File: config.mk
export PLATFORM = asap7
export DESIGN_NAME = mem_port_arbiter
export DESIGN_NICKNAME = d
export VERILOG_FILES = /design/src/rtl/mem_port_arbiter.sv
export SDC_FILE = /design/constraint.sdc
export NUM_CORES = 1
export LEC_CHECK = 0
export ABC_AREA = 1
export BUFFER_PORTS_ARGS = -buffer_cell BUFx4_ASAP7_75t_R
export CORE_MARGIN = 2
export CORE_UTILIZATION = 50
export CORNER = WC
export DETAILED_ROUTE_END_ITERATION = 6
export GPL_TIMING_DRIVEN = 0
export PLACE_DENSITY_LB_ADDON = 0.05
export SLEW_MARGIN = 20
export SYNTH_ARGS = -nofsm -noshare
export SYNTH_HDL_FRONTEND = slang
export SYNTH_SLANG_ARGS = --single-unit
File: constraint.sdc
# times in ps, capacitances in fF
create_clock -name clk -period 470 [get_ports clk]
set_clock_uncertainty 15 [all_clocks]
set_input_delay 0 -clock clk [delete_from_list [all_inputs] [get_ports clk]]
set_output_delay 0 -clock clk [all_outputs]
set_load 2 [all_outputs]
File: src/rtl/mem_port_arbiter.sv
// ============================================================================
//  mem_port_arbiter
//  Shares one memory port between fetch and MEM; sequences 2-beat LDW/SDW.
//  Rev 1.0
// ============================================================================
`default_nettype none

module mem_port_arbiter #(
  parameter int ADDR_W     = 32,
  parameter int DATA_W     = 32,
  parameter int STARVE_LIM = 4
) (
  input  logic              clk,
  input  logic              reset,
  input  logic              if_req,
  input  logic [ADDR_W-1:0] if_addr,
  output logic              if_grant,
  input  logic              mem_req,
  input  logic              mem_we,
  input  logic              mem_double,
  input  logic [ADDR_W-1:0] mem_addr,
  input  logic [DATA_W-1:0] mem_wdata,
  output logic              mem_beat,
  output logic              mem_grant,
  output logic              mem_done,
  output logic [DATA_W-1:0] mem_rdata_lo,
  output logic [DATA_W-1:0] mem_rdata_hi,
  output logic              mem_rvalid,
  output logic              stall_if,
  output logic              stall_mem,
  output logic              port_en,
  output logic              port_we,
  output logic [ADDR_W-1:0] port_addr,
  output logic [DATA_W-1:0] port_wdata,
  input  logic [DATA_W-1:0] port_rdata
);

  localparam int c_CNT_W = $clog2(STARVE_LIM + 1);
  localparam logic [c_CNT_W-1:0] c_STARVE_MAX = c_CNT_W'(STARVE_LIM);

  typedef enum logic [0:0] {
    ST_IDLE = 1'b0,
    ST_DBL  = 1'b1
  } state_t;

  state_t              r_state;
  logic                r_beat;
  logic                r_dbl_we;
  logic [ADDR_W-1:0]   r_hi_addr;
  logic [c_CNT_W-1:0]  r_starve;
  logic [DATA_W-1:0]   r_rdata_lo;
  logic [DATA_W-1:0]   r_rdata_hi;
  logic                r_rvalid;

  logic w_force_if;
  logic w_if_grant;
  logic w_mem_grant;
  logic w_mem_done;
  logic w_port_we;
  logic [ADDR_W-1:0] w_port_addr;
  logic [DATA_W-1:0] w_port_wdata;

  assign w_force_if = if_req & (r_starve == c_STARVE_MAX);

  always_comb begin
    w_if_grant   = 1'b0;
    w_mem_grant  = 1'b0;
    w_mem_done   = 1'b0;
    w_port_we    = 1'b0;
    w_port_addr  = '0;
    w_port_wdata = '0;
    if (!reset) begin
      case (r_state)
        ST_IDLE: begin
          if (mem_req && !w_force_if) begin
            w_mem_grant  = 1'b1;
            w_mem_done   = ~mem_double;
            w_port_we    = mem_we;
            w_port_addr  = mem_addr;
            w_port_wdata = mem_wdata;
          end else if (if_req) begin
            w_if_grant  = 1'b1;
            w_port_addr = if_addr;
          end
        end
        ST_DBL: begin
          // Second beat is indivisible from the first: mem_req/mem_we not re-sampled.
          w_mem_grant  = 1'b1;
          w_mem_done   = 1'b1;
          w_port_we    = r_dbl_we;
          w_port_addr  = r_hi_addr;
          w_port_wdata = mem_wdata;
        end
        default: ;
      endcase
    end
  end

  always_ff @(posedge clk) begin
    if (reset) begin
      r_state    <= ST_IDLE;
      r_beat     <= 1'b0;
      r_dbl_we   <= 1'b0;
      r_hi_addr  <= '0;
      r_starve   <= '0;
      r_rdata_lo <= '0;
      r_rdata_hi <= '0;
      r_rvalid   <= 1'b0;
    end else begin
      if (w_if_grant || !if_req)
        r_starve <= '0;
      else if (r_starve != c_STARVE_MAX)
        r_starve <= r_starve + 1'b1;

      r_rvalid <= w_mem_done & ~w_port_we;

      case (r_state)
        ST_IDLE: begin
          if (w_mem_grant && !mem_we)
            r_rdata_lo <= port_rdata;
          if (w_mem_grant && mem_double) begin
            r_state   <= ST_DBL;
            r_beat    <= 1'b1;
            r_dbl_we  <= mem_we;
            r_hi_addr <= mem_addr + ADDR_W'(1);
          end
        end
        ST_DBL: begin
          if (!r_dbl_we)
            r_rdata_hi <= port_rdata;
          r_state <= ST_IDLE;
          r_beat  <= 1'b0;
        end
        default: r_state <= ST_IDLE;
      endcase
    end
  end

  assign if_grant     = w_if_grant;
  assign mem_grant    = w_mem_grant;
  assign mem_done     = w_mem_done;
  assign mem_beat     = r_beat;
  assign mem_rdata_lo = r_rdata_lo;
  assign mem_rdata_hi = r_rdata_hi;
  assign mem_rvalid   = r_rvalid;
  assign stall_if     = if_req & ~w_if_grant;
  assign stall_mem    = mem_req & ~w_mem_done;
  assign port_en      = w_if_grant | w_mem_grant;
  assign port_we      = w_port_we;
  assign port_addr    = w_port_addr;
  assign port_wdata   = w_port_wdata;

endmodule

`default_nettype wire

==> metrics.csv <==
metric,value,unit
clock sink count,103,
simple-gate share of the synthesized area,22.0,%
Final WS setup,-40.2,ps
Worst EP required,455,ps
Num CTS Buffers,9,
Most used DFF post-synth,DFFHQNx1,
synthesized netlist cell count,738,
core area,172,µm²
post-layout instance area,146,µm²
Final Total Pwr,0.565,mW
global-route track usage on M4,4.31,%
M2 Use GR,22.9,%
slowest CP cell,DFFHQNx1,
Max Fclk,1960,MHz
Worst Setup End Kind,output port,
library cells used by synthesis,28,
worst skew pair latency,98,ps
CTS root buffer,BUFx4,
initial cell density of the core,51.7,%
post-synthesis compound-gate area fraction,30.1,%
die area,301,µm²
"Clk pin slew, worst setup/hold paths",52,ps
hold path depth,6,
Max Slew Vio Count,0,
reg2reg path depth,10,
GRT Total Usage,11.7,%
largest family of logic cells by synthesized area,compound AO/OA/AOI/OAI gates,
reg2reg end,r_hi_addr[30]$_SDFFE_PP0P_,
CP max FO,10,
DR WL/cell,2.34,µm
I/O Buffers,269,
crit path launch type,flip-flop,
Area after DPL,119,µm²
Final Cycle Share,109,%
total of max-cap violations,0,
Post-Syn Area,89.1,µm²
antenna cells,0,
final WL,3160,µm
CP most frequent cell,BUFx6f,
worst endpoint data arrival time,495,ps
most common cell in the netlist,DFFHQNx1,
share of cells above drive strength 1,57.7,%
DP HPWL,2210,µm
Lkg Pwr,2230,nW
Hold EP,mem_rdata_lo[20]$_SDFFE_PP0P_,
syn avg cell area,0.121,µm²
Starting DRT DRC Count,132,
most common library cells after synthesis,"DFFHQNx1 (103), INVx1 (97), AO21x1 (76)",
max_slew headroom,54.5,%
Pre-antenna DRT Iters,3,
vias per cell,6.73,
"Seq/Total Area, Yosys",33.7,%
Yosys warnings,1,
Synth area leaders,"DFFHQNx1 (34%), OA21x2 (7.9%), AO21x1 (7.5%)",
num rows,48,
Bufs on Longest Clock Path,2,
CTS tree,built,
busiest grt layer,M3,
die height,17.3,µm
CP Cell Sequence,NAND2x1 -> NOR2x1 -> AOI21x1 -> BUFx6f -> NOR2x2 -> BUFx6f -> AND3x1 -> OA21x2 -> BUFx6f,
global-route wire length before repair,4520,µm
Synth async-reset ratio,0,%
post-synthesis xor/xnor area fraction,4.32,%
Setup Viol. Count Final,65,
Pwr per Cell Area,3880,mW/mm²
Worst Hold Class,input pin to flip-flop,
routed via count,9116,
Final Critical Period,510,ps
Worst Setup Path Type,flip-flop to output port,
Routability Congestion,0.576,
pin count of the biggest net entering global routing,19,
Yosys reg bits,103,
GRT overflow,0,
Critical R2R Launch,r_starve[0]$_SDFFE_PP0P_,
post-route ant nets,0,
Yosys top cell area share,33.7,%
adder-cell share of the synthesized area,0,%
Area Growth Syn to Fin,63.7,%
largest area contributor in the netlist,DFFHQNx1,
final hold viol count,0,
Syn Nets,872,
"setup slack, reg-to-reg",18,ps
Max VDD drop,2150,µV
Ports,271,
Horiz. Die Dim,17.3,µm
vias in the first global route,8428,
RSZ-0062 raised after global routing,yes,
failing checks,setup timing,
slew of the pin with the lowest slew margin,145,ps
status,finished with violations,
htree depth,3,
worst hold start,port_rdata[20],
crit-path max cell delay,93,ps
nets,1388,
DRC,0,
M3 Track Usage GR,24.4,%
-- flip-flops by register name, summed over array words and instances, names as in the netlist --
| register | cells |
|---|---|
| mem_rdata_hi | 32 |
| mem_rdata_lo | 32 |
| r_hi_addr | 32 |
| r_starve | 3 |
| mem_beat | 1 |
| mem_rvalid | 1 |
| r_dbl_we | 1 |
| r_state | 1 |
-- what timing repair did --
action | in CTS | in global routing
cloned | 1 | 3
setup buffers | 13 | 5
setup endpoints to repair | 117 | 83
gates resized for setup | 45 | 162
pin swaps | 3 | 5
hold buffers | 214 | 3
hold endpoints to repair | 101 | 3
-- per-stage QoR --
stage          utilization, %  worst slack, ps  instances  setup TNS [ps]  hold slack, ps
2_1_floorplan               -             36.6        738               0           -5.18
3_3_place_gp             69.3            -32.2       1103           -1421            35.9
3_5_place_dp             69.3            -33.3       1103           -1554            36.3
5_1_grt                  84.7            -60.5       1355           -2953            1.92
4_1_cts                  81.3            -36.9       1347           -2110           0.641
6_report                 84.7            -40.2       1355           -1553            3.81
-- power breakdown --
group	internal (mW)	total [mW]	leakage (nW)	switching, mW
sequential	0.220	0.227	274	0.00695
combinational	0.111	0.195	1910	0.0819
clock	0.0675	0.144	43.6	0.0762
total	0.398	0.565	2230	0.165
-- final cells by class --
class,count,area [µm²]
Inverter,99,4.42
Clock buffer,12,1.87
Fill cell,765,26.3
Multi-Input combinational cell,483,51.8
Tap cell,96,2.80
Clock inverter,4,0.875
Buffer,51,5.54
Sequential cell,103,30.0
Timing Repair Buffer,507,48.4
-- worst max-delay path: cells and delay by family (launching register included) --
family / cells / cell delay [ps]
AOI/OAI and AO/OA: 2 / 73
buffers and inverters: 3 / 110
DFF: 1 / 93
and+or+nand+nor: 4 / 116
-- layer usage --
| layer | share of wire, % | wire (µm) |
|---|---|---|
| M2 | 32 | 1010 |
| M3 | 50 | 1580 |
| M5 | 7.5 | 237 |
| M6 | 0 | 0 |
| M7 | 0 | 0 |
| M4 | 11 | 337 |
-- cell usage in the layout, fill, tap and decap left out, drive strengths merged, types with 36 or more instances in the layout --
| master | n |
|---|---|
| BUF | 570 |
| DFFHQN | 103 |
| INV | 101 |
| AO21 | 76 |
| OA21 | 69 |
| NOR2 | 50 |
| AOI21 | 49 |
| OAI21 | 48 |
| AND2 | 47 |
| NAND2 | 36 |
-- cell families after synthesis --
logic type	after synthesis
AO/OA/AOI/OAI	255
AND/OR/NAND/NOR	204
buffers and inverters	152
flip-flops	103
XOR/XNOR	24
-- worst max-delay path by stage --
stage                        startpoint                          to  slack [ps]
6_report       r_starve[0]$_SDFFE_PP0P_               port_addr[19]         -40
5_1_grt        r_starve[0]$_SDFFE_PP0P_               port_addr[19]         -60
4_1_cts        r_starve[1]$_SDFFE_PP0P_               port_addr[24]         -37
3_5_place_dp   r_starve[0]$_SDFFE_PP0P_              port_wdata[21]         -33
3_3_place_gp   r_starve[0]$_SDFFE_PP0P_               port_addr[24]         -32
2_1_floorplan  r_starve[0]$_SDFFE_PP0P_  r_hi_addr[17]$_SDFFE_PP0P_          37
Note: power is estimated with default switching activity, not from simulation.
